===== config.mk =====
export PLATFORM = ihp-sg13g2
export DESIGN_NAME = conv_job_ctrl_flat
export DESIGN_NICKNAME = d
export VERILOG_FILES = /design/src/rtl/conv_ctrl_pkg.sv /design/src/rtl/conv_job_ctrl_if.sv /design/src/rtl/conv_coef_bank.sv /design/src/rtl/conv_job_ctrl.sv /design/src/flat_wrapper.sv
export SDC_FILE = /design/constraint.sdc
export NUM_CORES = 1
export LEC_CHECK = 0
export ABC_AREA = 1
export BUFFER_PORTS_ARGS = -buffer_cell sg13g2_buf_2
export CELL_PAD_IN_SITES_DETAIL_PLACEMENT = 1
export CELL_PAD_IN_SITES_GLOBAL_PLACEMENT = 1
export CORE_MARGIN = 24
export CORE_UTILIZATION = 47
export CTS_BUF_LIST = sg13g2_buf_4 sg13g2_buf_8 sg13g2_buf_16
export CTS_CLUSTER_SIZE = 7
export DETAILED_ROUTE_END_ITERATION = 6
export PLACE_DENSITY = 0.95
export SLEW_MARGIN = 0
export SYNTH_ARGS = -nofsm -noshare
export SYNTH_HDL_FRONTEND = slang
export SYNTH_HIERARCHICAL = 1
export SYNTH_SLANG_ARGS = --single-unit

===== constraint.sdc =====
create_clock -name clk -period 5.1 [get_ports clk]
set_input_delay 0 -clock clk [delete_from_list [all_inputs] [get_ports clk]]
set_output_delay 0 -clock clk [all_outputs]
set_load 0.01 [all_outputs]

===== src/rtl/conv_ctrl_pkg.sv =====
// Shared definitions for the convolution job controller.
// Contents: controller state encoding, coefficient count, default
// coefficient width and the coefficient index width.
package conv_ctrl_pkg;

    localparam int unsigned NUM_COEF       = 9;
    localparam int unsigned COEF_W_DEFAULT = 16;
    // Index must hold 0..NUM_COEF (it reaches NUM_COEF after the last beat).
    localparam int unsigned IDX_W          = $clog2(NUM_COEF + 1);

    typedef enum logic [2:0] {
        ST_IDLE,
        ST_LOAD,
        ST_ARM,
        ST_RUN,
        ST_DONE,
        ST_ERR
    } state_t;

endpackage


===== src/rtl/conv_job_ctrl_if.sv =====
// Host/processor-facing bus of the convolution job controller.
// slave  : controller side (takes job/coef/status inputs, drives
//          coef_ready, ld, k1..k9, cpu_rst, busy/done/err, cycle_cnt).
// master : host/processor side (mirror of slave).
interface conv_job_ctrl_if import conv_ctrl_pkg::*; #(
    parameter int unsigned COEF_W = COEF_W_DEFAULT,
    parameter int unsigned CNT_W  = 32
) ();

    logic              start;
    logic              abort;
    logic              coef_valid;
    logic [COEF_W-1:0] coef_data;
    logic              coef_ready;
    logic              complete;
    logic              ack;
    logic              ld;
    logic [COEF_W-1:0] k1, k2, k3, k4, k5, k6, k7, k8, k9;
    logic              cpu_rst;
    logic              busy;
    logic              done;
    logic              err;
    logic [CNT_W-1:0]  cycle_cnt;

    modport slave (
        input  start, abort, coef_valid, coef_data, complete, ack,
        output coef_ready, ld, k1, k2, k3, k4, k5, k6, k7, k8, k9,
               cpu_rst, busy, done, err, cycle_cnt
    );

    modport master (
        output start, abort, coef_valid, coef_data, complete, ack,
        input  coef_ready, ld, k1, k2, k3, k4, k5, k6, k7, k8, k9,
               cpu_rst, busy, done, err, cycle_cnt
    );

endinterface


===== src/rtl/conv_coef_bank.sv =====
// Nine-entry kernel coefficient register bank.
// Ports: clk_i, rst_ni (async, active-low), we_i (write enable),
//        idx_i (entry index, 0 = k1), data_i (write value),
//        k_o (current register contents, k_o[0] = k1).
// Out-of-range indices are ignored.
module conv_coef_bank import conv_ctrl_pkg::*; #(
    parameter int unsigned COEF_W = COEF_W_DEFAULT
) (
    input  logic              clk_i,
    input  logic              rst_ni,
    input  logic              we_i,
    input  logic [IDX_W-1:0]  idx_i,
    input  logic [COEF_W-1:0] data_i,
    output logic [COEF_W-1:0] k_o [NUM_COEF]
);

    logic [COEF_W-1:0] k_q [NUM_COEF];

    always_ff @(posedge clk_i or negedge rst_ni) begin
        if (!rst_ni) begin
            for (int unsigned i = 0; i < NUM_COEF; i++) begin
                k_q[i] <= '0;
            end
        end else if (we_i && (idx_i < IDX_W'(NUM_COEF))) begin
            k_q[idx_i] <= data_i;
        end
    end

    assign k_o = k_q;

endmodule


===== src/rtl/conv_job_ctrl.sv =====
// Convolution job controller: loads nine kernel coefficients from a
// valid/ready stream, holds the processor in reset while strobing ld for
// two cycles, releases it for the run phase and reports done/err.
// Ports: clk (rising edge), rst (async, active-low), bus (slave modport
//        of conv_job_ctrl_if carrying all job, coefficient and status signals).
// Optional feature: define CONV_WDOG_EN to enable the run-phase watchdog
// (RUN -> ERR once cycle_cnt reaches WDOG_LIMIT). Without it err is 0.
module conv_job_ctrl import conv_ctrl_pkg::*; #(
    parameter int unsigned COEF_W     = COEF_W_DEFAULT,
    parameter int unsigned CNT_W      = 32,
    parameter logic [31:0] WDOG_LIMIT = 32'd4_000_000
) (
    input logic             clk,
    input logic             rst,
    conv_job_ctrl_if.slave  bus
);

`ifdef CONV_WDOG_EN
    localparam bit WDOG_EN = 1'b1;
`else
    localparam bit WDOG_EN = 1'b0;
`endif

    state_t            state_q, state_d;
    logic [IDX_W-1:0]  idx_q, idx_d;
    logic              arm_q, arm_d;
    logic [CNT_W-1:0]  cnt_q, cnt_d, cnt_inc;
    logic              wdog_hit;
    logic              coef_we;
    logic              coef_ready, ld, cpu_rst, busy, done, err_st;
    logic [COEF_W-1:0] k [NUM_COEF];

    // Saturating increment; the watchdog looks at the value this RUN cycle
    // will leave behind so the trip lands on run cycle WDOG_LIMIT.
    assign cnt_inc  = (&cnt_q) ? cnt_q : cnt_q + CNT_W'(1);
    assign wdog_hit = (cnt_inc >= CNT_W'(WDOG_LIMIT));

    always_ff @(posedge clk or negedge rst) begin
        if (!rst) begin
            state_q <= ST_IDLE;
            idx_q   <= '0;
            arm_q   <= 1'b0;
            cnt_q   <= '0;
        end else begin
            state_q <= state_d;
            idx_q   <= idx_d;
            arm_q   <= arm_d;
            cnt_q   <= cnt_d;
        end
    end

    always_comb begin
        state_d    = state_q;
        idx_d      = idx_q;
        arm_d      = 1'b0;
        cnt_d      = cnt_q;
        coef_we    = 1'b0;
        coef_ready = 1'b0;
        ld         = 1'b0;
        cpu_rst    = 1'b1;
        busy       = 1'b0;
        done       = 1'b0;
        err_st     = 1'b0;
        case (state_q)
            ST_IDLE: begin
                if (bus.start) begin
                    state_d = ST_LOAD;
                    idx_d   = '0;
                    cnt_d   = '0;
                end
            end
            ST_LOAD: begin
                busy = 1'b1;
                // Ready drops during abort so an abort cycle never counts as a beat.
                coef_ready = !bus.abort;
                if (bus.abort) begin
                    state_d = ST_IDLE;
                    idx_d   = '0;
                end else if (bus.coef_valid) begin
                    coef_we = 1'b1;
                    idx_d   = idx_q + IDX_W'(1);
                    if (idx_q == IDX_W'(NUM_COEF - 1)) begin
                        state_d = ST_ARM;
                    end
                end
            end
            ST_ARM: begin
                busy = 1'b1;
                ld   = 1'b1;
                if (bus.abort) begin
                    state_d = ST_IDLE;
                    idx_d   = '0;
                end else begin
                    arm_d = !arm_q;
                    if (arm_q) begin
                        state_d = ST_RUN;
                    end
                end
            end
            ST_RUN: begin
                busy    = 1'b1;
                cpu_rst = 1'b0;
                cnt_d   = cnt_inc;
                if (bus.abort) begin
                    state_d = ST_IDLE;
                    idx_d   = '0;
                end else if (bus.complete) begin
                    state_d = ST_DONE;
                end else if (WDOG_EN && wdog_hit) begin
                    state_d = ST_ERR;
                end
            end
            ST_DONE: begin
                done = 1'b1;
                if (bus.ack) begin
                    state_d = ST_IDLE;
                end
            end
            ST_ERR: begin
                err_st = 1'b1;
                if (bus.ack) begin
                    state_d = ST_IDLE;
                end
            end
            default: begin
                state_d = ST_IDLE;
            end
        endcase
    end

    conv_coef_bank #(
        .COEF_W (COEF_W)
    ) u_bank (
        .clk_i  (clk),
        .rst_ni (rst),
        .we_i   (coef_we),
        .idx_i  (idx_q),
        .data_i (bus.coef_data),
        .k_o    (k)
    );

    assign bus.coef_ready = coef_ready;
    assign bus.ld         = ld;
    assign bus.cpu_rst    = cpu_rst;
    assign bus.busy       = busy;
    assign bus.done       = done;
    assign bus.err        = WDOG_EN & err_st;
    assign bus.cycle_cnt  = cnt_q;
    assign bus.k1         = k[0];
    assign bus.k2         = k[1];
    assign bus.k3         = k[2];
    assign bus.k4         = k[3];
    assign bus.k5         = k[4];
    assign bus.k6         = k[5];
    assign bus.k7         = k[6];
    assign bus.k8         = k[7];
    assign bus.k9         = k[8];

endmodule


===== src/flat_wrapper.sv =====
// flat-port wrapper written by rule: the top's interface ports become plain ports
module conv_job_ctrl_flat import conv_ctrl_pkg::*;
#(
    parameter int unsigned COEF_W     = COEF_W_DEFAULT,
    parameter int unsigned CNT_W      = 32,
    parameter logic [31:0] WDOG_LIMIT = 32'd4_000_000
)
  (clk, rst, bus_start, bus_abort, bus_coef_valid, bus_coef_data, bus_complete, bus_ack, bus_coef_ready, bus_ld, bus_k1, bus_k2, bus_k3, bus_k4, bus_k5, bus_k6, bus_k7, bus_k8, bus_k9, bus_cpu_rst, bus_busy, bus_done, bus_err, bus_cycle_cnt);
  conv_job_ctrl_if #(.COEF_W(COEF_W), .CNT_W(CNT_W)) bus_i ();
  input logic clk;
  input logic rst;
  input wire logic [$bits(bus_i.start)-1:0] bus_start;
  input wire logic [$bits(bus_i.abort)-1:0] bus_abort;
  input wire logic [$bits(bus_i.coef_valid)-1:0] bus_coef_valid;
  input wire logic [$bits(bus_i.coef_data)-1:0] bus_coef_data;
  input wire logic [$bits(bus_i.complete)-1:0] bus_complete;
  input wire logic [$bits(bus_i.ack)-1:0] bus_ack;
  output wire logic [$bits(bus_i.coef_ready)-1:0] bus_coef_ready;
  output wire logic [$bits(bus_i.ld)-1:0] bus_ld;
  output wire logic [$bits(bus_i.k1)-1:0] bus_k1;
  output wire logic [$bits(bus_i.k2)-1:0] bus_k2;
  output wire logic [$bits(bus_i.k3)-1:0] bus_k3;
  output wire logic [$bits(bus_i.k4)-1:0] bus_k4;
  output wire logic [$bits(bus_i.k5)-1:0] bus_k5;
  output wire logic [$bits(bus_i.k6)-1:0] bus_k6;
  output wire logic [$bits(bus_i.k7)-1:0] bus_k7;
  output wire logic [$bits(bus_i.k8)-1:0] bus_k8;
  output wire logic [$bits(bus_i.k9)-1:0] bus_k9;
  output wire logic [$bits(bus_i.cpu_rst)-1:0] bus_cpu_rst;
  output wire logic [$bits(bus_i.busy)-1:0] bus_busy;
  output wire logic [$bits(bus_i.done)-1:0] bus_done;
  output wire logic [$bits(bus_i.err)-1:0] bus_err;
  output wire logic [$bits(bus_i.cycle_cnt)-1:0] bus_cycle_cnt;
  assign bus_i.start = bus_start;
  assign bus_i.abort = bus_abort;
  assign bus_i.coef_valid = bus_coef_valid;
  assign bus_i.coef_data = bus_coef_data;
  assign bus_i.complete = bus_complete;
  assign bus_i.ack = bus_ack;
  assign bus_coef_ready = bus_i.coef_ready;
  assign bus_ld = bus_i.ld;
  assign bus_k1 = bus_i.k1;
  assign bus_k2 = bus_i.k2;
  assign bus_k3 = bus_i.k3;
  assign bus_k4 = bus_i.k4;
  assign bus_k5 = bus_i.k5;
  assign bus_k6 = bus_i.k6;
  assign bus_k7 = bus_i.k7;
  assign bus_k8 = bus_i.k8;
  assign bus_k9 = bus_i.k9;
  assign bus_cpu_rst = bus_i.cpu_rst;
  assign bus_busy = bus_i.busy;
  assign bus_done = bus_i.done;
  assign bus_err = bus_i.err;
  assign bus_cycle_cnt = bus_i.cycle_cnt;
  conv_job_ctrl #(.COEF_W(COEF_W), .CNT_W(CNT_W), .WDOG_LIMIT(WDOG_LIMIT)) u_core (.clk(clk), .rst(rst), .bus(bus_i));
endmodule

After elaboration in Yosys (flattened, before gate mapping)
Index checks and enable logic that the tools add are counted.

Bits of input ports: 23. Output and inout bits: 182. Register bits after elaboration: 184. Word-level logic and storage cells: 78.

Reduce and logical (&&, ||, !) cells: 14. Equality and inequality tests: 14. Mux-type cells: 31. $lt $le $gt $ge: 3. Add/sub/neg operators: 2. Bitwise operators: 1.

Operator list (number): bitwise mux 144 bit (1); demux 16 bit (select 4 bit) (1); two-way mux 32 bit (2); case mux 32 bit (2 select lines) (1); adder 32 x 1 -> 32 bit (second input constant) (1); AND reduction 32 bit (1); two-way mux 3 bit (9); two-way mux 16 bit (1); two-way mux 4 bit (4); case mux 3 bit (5 select lines) (1); case mux 4 bit (3 select lines) (1); two-way mux 1 bit (10); == test 3 x 2 -> 1 bit (second input constant) (2); == test 3 bit (second input constant) (2); inequality test 3 x 2 -> 1 bit (second input constant) (2); inequality test 3 bit (second input constant) (2); AND reduction 6 bit (1); >= comparator 5 bit (second input constant) (1); less-than comparator 5 x 1 -> 1 bit (second input constant) (1); NOT 4 -> 5 bit (1); adder 4 x 1 -> 4 bit (second input constant) (1); == test 4 bit (second input constant) (1); less-than comparator 4 bit (second input constant) (1); inequality test 2 x 1 -> 1 bit (second input constant) (2); 11 further kinds (15).

Depth between registers and ports, before layout
Gate-level depths: netlist (run 1).

Word-level depth: 6. Depth in mapped cells: 18. Depth with buffers taken out: 16.

Hierarchy
The synthesis (run 1) kept the hierarchy.

Modules (own cells, without submodules): conv_coef_bank (seq. area each 7054.4 µm², area each 11305.5 µm², cells each 621, times used 1); conv_job_ctrl (seq. area each 1959.6 µm², area each 4410.8 µm², cells each 305, times used 1).

Worst setup path before layout (run 1)
OpenSTA, ideal clock, no wires.

Path kind: reg-to-reg. From: register u_core.cnt_q[0], in the netlist u_core/bus.cycle_cnt[0]. To: register u_core.cnt_q[29], in the netlist u_core/bus.cycle_cnt[29]. Data required time: 4.980 ns. Stages on the path, launching flop included: 19. Library setup time: 0.120 ns. Clock period less this slack: 2.463 ns. Setup slack: 2.637 ns. Data arrival time: 2.344 ns. Buffers on the path: 2. Path through: dfrbpq_1 nand2_2 nor3_2 nand4_1 nor3_2 nand4_1 nor3_2 nand4_1 nor3_2 nand4_1 nor3_2 nand3_1 nor3_2 nand3_1 nand3_1 buf_8 buf_16 nand2_2 nand2_2.

Longest elaborated chain between the ends: 3. Elaborated cells between the ends (all ways): 6. Those cells by class: 1 x add/sub; 1 x eq/ne; 2 x mux; 2 x reduce/logical.

Ends and longest elaborated chain: start, declared (line conv_job_ctrl.sv:27) `logic [CNT_W-1:0] cnt_q, cnt_d, cnt_inc;`; start signal, assigned (line conv_job_ctrl.sv:48) `cnt_q <= cnt_d;`; adder 32 x 1 -> 32 bit / AND reduction 32 bit (equally long branches) (line conv_job_ctrl.sv:35) `assign cnt_inc = (&cnt_q) ? cnt_q : cnt_q + CNT_W'(1);`; two-way mux 32 bit / inequality test 2 bit (equally long branches); case mux 32 bit (2 select lines) / AND reduction 3 bit (equally long branches).

Several ways; a longest one is shown, not always the timed one. The select of a mux whose other input is x is not followed. A chain may end at the register's enable or synchronous reset.

Worst setup path in the final report (run 1)
From: register u_core.cnt_q[0], in the netlist u_core/bus.cycle_cnt[0]. To: register u_core.cnt_q[6], in the netlist u_core/bus.cycle_cnt[6].

Same word-level chain as after synthesis.

==> results of run 1 <==
[layer usage]
metal   vias up  share of wire  routed length, microns
Metal3      218           0.42                   18100
Metal4        0          0.037                    1590
Metal1     3723              -                       -
Metal5        -              0                       0
Metal2     3731           0.54                   23500
[cell usage after synthesis, drive strengths merged]
| cell type | instances |
|---|---|
| inv | 72 |
| xnor2 | 4 |
| buf | 62 |
| nor3 | 14 |
| nand2 | 346 |
| a21oi | 19 |
| xor2 | 2 |
| nand2b | 10 |
| tielo | 1 |
| nand3 | 119 |
| dfrbpq | 184 |
| nand4 | 6 |
| nor2b | 3 |
| o21ai | 55 |
| nor2 | 22 |
| and3 | 1 |
| nand3b | 5 |
| nor4 | 1 |
[kinds of logic after synthesis]
group / synth area share
AND/OR/NAND/NOR: 0.302
flip-flops: 0.574
buffers and inverters: 0.0760
AO/OA/AOI/OAI: 0.0427
XOR/XNOR: 0.00554
other: 0.000462
[power groups by stage]
stage | logic (mW) | registers, mW | clock network (mW)
2_1_floorplan | 0.414 | 2.48 | 0
3_3_place_gp | 0.701 | 2.46 | 0
3_5_place_dp | 0.737 | 2.47 | 0
4_1_cts | 0.765 | 2.46 | 1.41
5_1_grt | 0.837 | 2.48 | 1.48
6_report | 0.760 | 2.46 | 1.41
[through the flow]
stage | utilization | hold WS [ns] | cells
CTS | 0.596 | 0.00398 | 1236
global route | 0.596 | 0.0156 | 1236
global placement | 0.538 | 0.215 | 1159
detailed placement | 0.538 | 0.230 | 1159
floorplan | - | 0.0854 | 926
finish | 0.596 | 0.0149 | 1236
[critical path: cells and delay by family (launching register included)]
kind / cells / cell delay (ns)
AND/OR/NAND/NOR: 16 / 2.64
buffers and inverters: 2 / 0.51
flip-flops: 1 / 0.24
[worst paths after layout]
check                                   startpoint                      end  slack (ns)  cells past startpoint
setup / recovery           u_core/bus.cycle_cnt[0]  u_core/bus.cycle_cnt[6]        1.59                     18
hold / removal                        bus_complete        u_core/state_q[1]        0.01                      4
setup reg to reg           u_core/bus.cycle_cnt[0]  u_core/bus.cycle_cnt[6]        1.59                     18
hold reg to reg                       u_core/arm_q             u_core/arm_q        0.25                      1
max in group asynchronous                      rst    u_core/u_bank/k_o[53]        3.80                      7
min in group asynchronous                      rst  u_core/bus.cycle_cnt[9]        0.05                      2
[state kept, by name (all words and copies together), names as in the netlist]
register,count
u_core/arm_q,1
u_core/bus.cycle_cnt,32
u_core/idx_q,4
u_core/state_q,3
u_core/u_bank/k_o,144
[final cells by class]
| class | count | area (sq um) | share of cell area |
|---|---|---|---|
| clock buffers | 49 | 1500 | 0.0779 |
| tie cells | 1 | 7.26 | 0.000376 |
| inverters | 72 | 406 | 0.0210 |
| repair buffers | 315 | 2840 | 0.147 |
| clock inverters | 8 | 43.5 | 0.00225 |
| flip-flops and latches | 184 | 9010 | 0.467 |
| multi-input cells | 607 | 5500 | 0.285 |
[what timing repair did]
action,in CTS,in global routing
endpoints found under the hold margin,139,0
hold buffers,20,0
resized for setup,0,0
setup buffers,0,0
==> reports/metrics.yaml, run 1 <==
endpoint_kind: "register"
overflow: 0
grt_use_metal4: 0.00467
routed_wl_mm: 43.3
nNetsFinal: 1253
rsz0062_at_grt: "false"
die_w_microns: 231
yosys.area.top_type_share: 0.574
max-cap-violations: 0
min_period_ns: 3.51
grt_pass1_vias: 7890
crit_top_cell: "nor3_2"
finalSetupViolations: 0
cp_slowest_cell: "nand4_1"
drc: 0
synth.net_count: 949
maxSlewViolCount: 0
grt_max_degree: 17
fill_cells: 2106
fin_crit_sh: 0.688
criticalPathCategory: "reg2reg"
fin_tns_setup_ns: 0
die_y_microns: 231
ys_types: 27
place_hpwl_mm: 31.0
core_sq_um: 32400
critPathArrivalTime_ns: 3.76
power.internal_mw: 3.55
drt_iter0_drc: 506
area_growth_syn_to_layout_pct: 22.9
clkLatencyLatePin_ns: 0.38
start_util: 0.485
seqPwrFrac: 0.531
gr-usage-metal2: 0.279
placed_cell_area_sq_um: 17400
cts_sinks: 184
die_area_sq_um: 53300
slowest_delay_ns: 0.28
syn_avg_cell_area_sq_um: 17.0
h-tree-depth: 5
p_sw_frac: 0.234
final_common_cell: "buf_2"
drv_fanout: 1
p_clk_frac: 0.304
cts.path.max_buffers: 3
antennaDiodeCount: 0
nWellTaps: 0
antenna_found_initial: 0
hp-class: "in2reg"
yosysWarnings: 5
worst_slack_ns: 1.59
irDropWorstVdd_v: 0.00464
cts_made_buffers: 49
p_comb_frac: 0.164
slew_headroom: 0.768
place_congestion: 0.557
switchingPower_mw: 1.08
ys_seq_area_frac: 0.574
cts.clk_slew.worst_paths_ns: 0.03
top_usage_layer: "Metal2"
cp-start-kind: "register"
grt_pass1_wl_mm: 64.1
via_per_inst: 6.21
place_ws_ns: 1.71
final_antenna_net_count: 0
cts_tree: "built"
p_leak_nw: 825
vias: 7672
avgRoutedWirePerCell_microns: 35.0
mostFrequentLayoutCells: "buf_2, nand2_1, dfrbpq_1, nand2_2, nand3_1"
metal3_usage: 0.156
core.rowCount: 47
layout-drive-gt1-share: 0.334
worstPathRequired_ns: 5.35
firstDrtPassIters: 5
status: "finished with violations"
port_buffers: 203
skew_ns: 0.00921
violations: "max-fanout violations"
netlist_area_sq_um: 15700
hold_violations: 0
worst-path-max-fanout: 8
yosys-top-cells-area: "dfrbpq_1, nand2_2, nand2_1"
yosys.area.top_type: "dfrbpq_1"
cts_root_buf: "buf_8"
synth_seq_cells: 184
io_pins: 205
pwr_density_cell_nw_per_um2: 240
grtUsageTotal: 0.107
stdcell_area_sq_um: 19300
finalPower_mw: 4.63
synthCells: 926
crit_chain: "nand2_2 > nor3_2 > nand4_1 > nor3_2 > nand4_1 > nor3_2 > nand4_1 > nor3_2 > nand4_1 > nor3_2 > nand3_1 > nor3_2 > nand3_1 > nand3_1 > buf_1 > buf_1 > nand2_2 > nand2_2"
worstMarginPinSlew_ns: 0.582
max_freq_mhz: 285
Power figures use the tool's default switching activity.
==> inputs of run 2 (changes only) <==
Settings changed: CORE_UTILIZATION 47 to 39, PLACE_DENSITY 0.95 to 0.85.
Clock period 5.1 ns to 2.91 ns, I/O delays scaled along.
==> run 2 against run 1 <==
Net effect:
- the run still ends with max-fanout violations unresolved
- worst hold slack better by 0.028 ns
- sequential power increased by 75%
- total power up 76%
- highest routed layer unchanged
==> reports/metrics.yaml, run 2 (same netlist as run 1, synthesis figures left out) <==
mostFrequentLayoutCells: "buf_2, nand2_1, dfrbpq_1, nand2_2, nand3_1"
final_common_cell: "buf_2"
start_util: 0.399  # -0.0865
grtUsageTotal: 0.0846  # -0.0219
crit_chain: "nand2_2 > nor3_2 > nand4_1 > nor3_2 > nand4_1 > buf_2 > nor3_2 > nand4_1 > nor3_2 > nand4_1 > nor3_2 > nand3_1 > nor3_2 > nand3_1 > nand3_1 > buf_1 > nand2_2 > nand2_2"
status: "finished with violations"
max_freq_mhz: 390  # +37%
place_congestion: 0.567  # +1.8%
grt_pass1_vias: 7825  # -0.82%
irDropWorstVdd_v: 0.00856  # +85%
max-cap-violations: 0  # unchanged
finalSetupViolations: 0  # unchanged
fin_tns_setup_ns: 0  # unchanged
antennaDiodeCount: 0  # unchanged
path_buf_inv: 2  # unchanged
cp_slowest_cell: "dfrbpq_1"
slew_headroom: 0.857  # +0.0885
p_leak_nw: 1260  # +53%
min_period_ns: 2.57  # -0.942 ns
cts.clk_slew.worst_paths_ns: 0.03  # about the same
hp-class: "in2reg"
antenna_found_initial: 0  # unchanged
routed_wl_mm: 40.2  # -7.1%
crit_top_cell: "nor3_2"
nWellTaps: 0  # unchanged
die_area_sq_um: 61900  # +16%
finalPower_mw: 8.14  # +76%
h-tree-depth: 5  # unchanged
skew_ns: 0.00908  # -0.000132 ns
rsz0062_at_grt: "false"
via_per_inst: 5.91  # -4.7%
drv_fanout: 1  # unchanged
final_antenna_net_count: 0  # unchanged
crit_family: "simple AND/OR/NAND/NOR gates"
overflow: 0  # unchanged
maxSlewViolCount: 0  # unchanged
drc: 0  # unchanged
slowest_delay_ns: 0.24  # -0.04 ns
drt_iter0_drc: 403  # -20%
cts_root_buf: "buf_8"
fin_crit_sh: 0.882  # +0.194
critPathArrivalTime_ns: 2.82  # -0.94 ns
io_pins: 205  # unchanged
port_buffers: 203  # unchanged
firstDrtPassIters: 4  # -1
avgRoutedWirePerCell_microns: 32.3  # -7.7%
vias: 7355  # -4.1%
r2r.worst_path.cells: 18  # unchanged
cts_sinks: 184  # unchanged
pwr_density_cell_nw_per_um2: 418  # +75%
cts_made_buffers: 49  # unchanged
die_w_microns: 249  # +7.7%
layout-drive-gt1-share: 0.337  # +0.00267
nNetsFinal: 1261  # +0.64%
cp-start-kind: "register"
hold_violations: 0  # unchanged
endpoint_kind: "register"
cts_tree: "built"
fill_cells: 2668  # +27%
die_y_microns: 249  # +7.7%
criticalPathCategory: "reg2reg"
core.rowCount: 52  # +11%
worst-path-max-fanout: 5  # -3
area_growth_syn_to_layout_pct: 23.7
violations: "max-fanout violations"
place_hpwl_mm: 30.8  # -0.52%
whs_path_depth: 5  # +1
worstPathRequired_ns: 3.16  # -2.19 ns
grt_max_degree: 17  # unchanged
final-instance-count-excl-fill: 1244  # +0.65%
clkLatencyLatePin_ns: 0.37  # about the same
grt_pass1_wl_mm: 59.8  # -6.7%
critical_path_cell_count: 18  # unchanged
worstMarginPinSlew_ns: 0.360  # -0.222 ns
core_sq_um: 39400  # +22%
largest_reg_flops: 144  # unchanged
cts.path.max_buffers: 3  # unchanged
dp.cells: 1163  # +0.35%
-- run 2: stage by stage --
stage,worst slack (ns),util,cell area [sq um],hold slack [ns]
floorplan,0.447,-,15700,0.0854
global placement,0.341,0.445,17500,0.205
detailed placement,0.173,0.445,17500,0.217
CTS,0.157,0.493,19400,0.0220
global route,0.0313,0.493,19400,0.0476
finish,0.343,0.493,19400,0.0432
-- run 2: worst reg2reg max path: stages (launching register included) --
cell and delay (ns):
dfrbpq_1 0.24, nand2_2 0.09, nor3_2 0.10, nand4_1 0.18, nor3_2 0.13, nand4_1 0.12
buf_2 0.11, nor3_2 0.08, nand4_1 0.16, nor3_2 0.12, nand4_1 0.16, nor3_2 0.11
nand3_1 0.18, nor3_2 0.14, nand3_1 0.13, nand3_1 0.11, buf_1 0.18, nand2_2 0.08
nand2_2 0.03
-- run 2: final timing paths --
kind                                    startpoint                        to  slack [ns]
min in group asynchronous                      rst     u_core/u_bank/k_o[19]        0.27
setup / recovery           u_core/bus.cycle_cnt[0]  u_core/bus.cycle_cnt[26]        0.34
max in group asynchronous                      rst     u_core/u_bank/k_o[69]        1.67
hold reg to reg                       u_core/arm_q              u_core/arm_q        0.25
setup reg to reg           u_core/bus.cycle_cnt[0]  u_core/bus.cycle_cnt[26]        0.34
hold / removal                      bus_coef_valid         u_core/state_q[1]        0.04
-- run 2: final cells by class --
cell class	instances	area [sq um]	area share
timing repair buffer	323	2970	0.153
clock inverter	8	43.5	0.00224
inverter	72	406	0.0209
multi-input combinational	607	5500	0.283
tie	1	7.26	0.000373
sequential	184	9010	0.463
clock buffer	49	1500	0.0773
-- run 2: routing by layer --
| layer | routed length (microns) | GRT usage | vias to the layer above |
|---|---|---|---|
| Metal1 | - | - | 3727 |
| Metal2 | 22200 | 0.218 | 3514 |
| Metal3 | 17200 | 0.129 | 114 |
| Metal4 | 834 | 0.00133 | 0 |
| Metal5 | 0 | 0 | - |
-- run 2: what timing repair did --
item                                   in CTS  in global routing
resized for setup                           0                  0
hold buffers                               21                  0
setup buffers                               0                  3
setup endpoints to repair                   0                 26
endpoints found under the hold margin     147                  0
-- run 2: power breakdown --
part	switching [mW]	total (mW)	internal [mW]
Clock	0.823	2.46	1.64
Combinational	0.803	1.37	0.572
Sequential	0.217	4.30	4.08
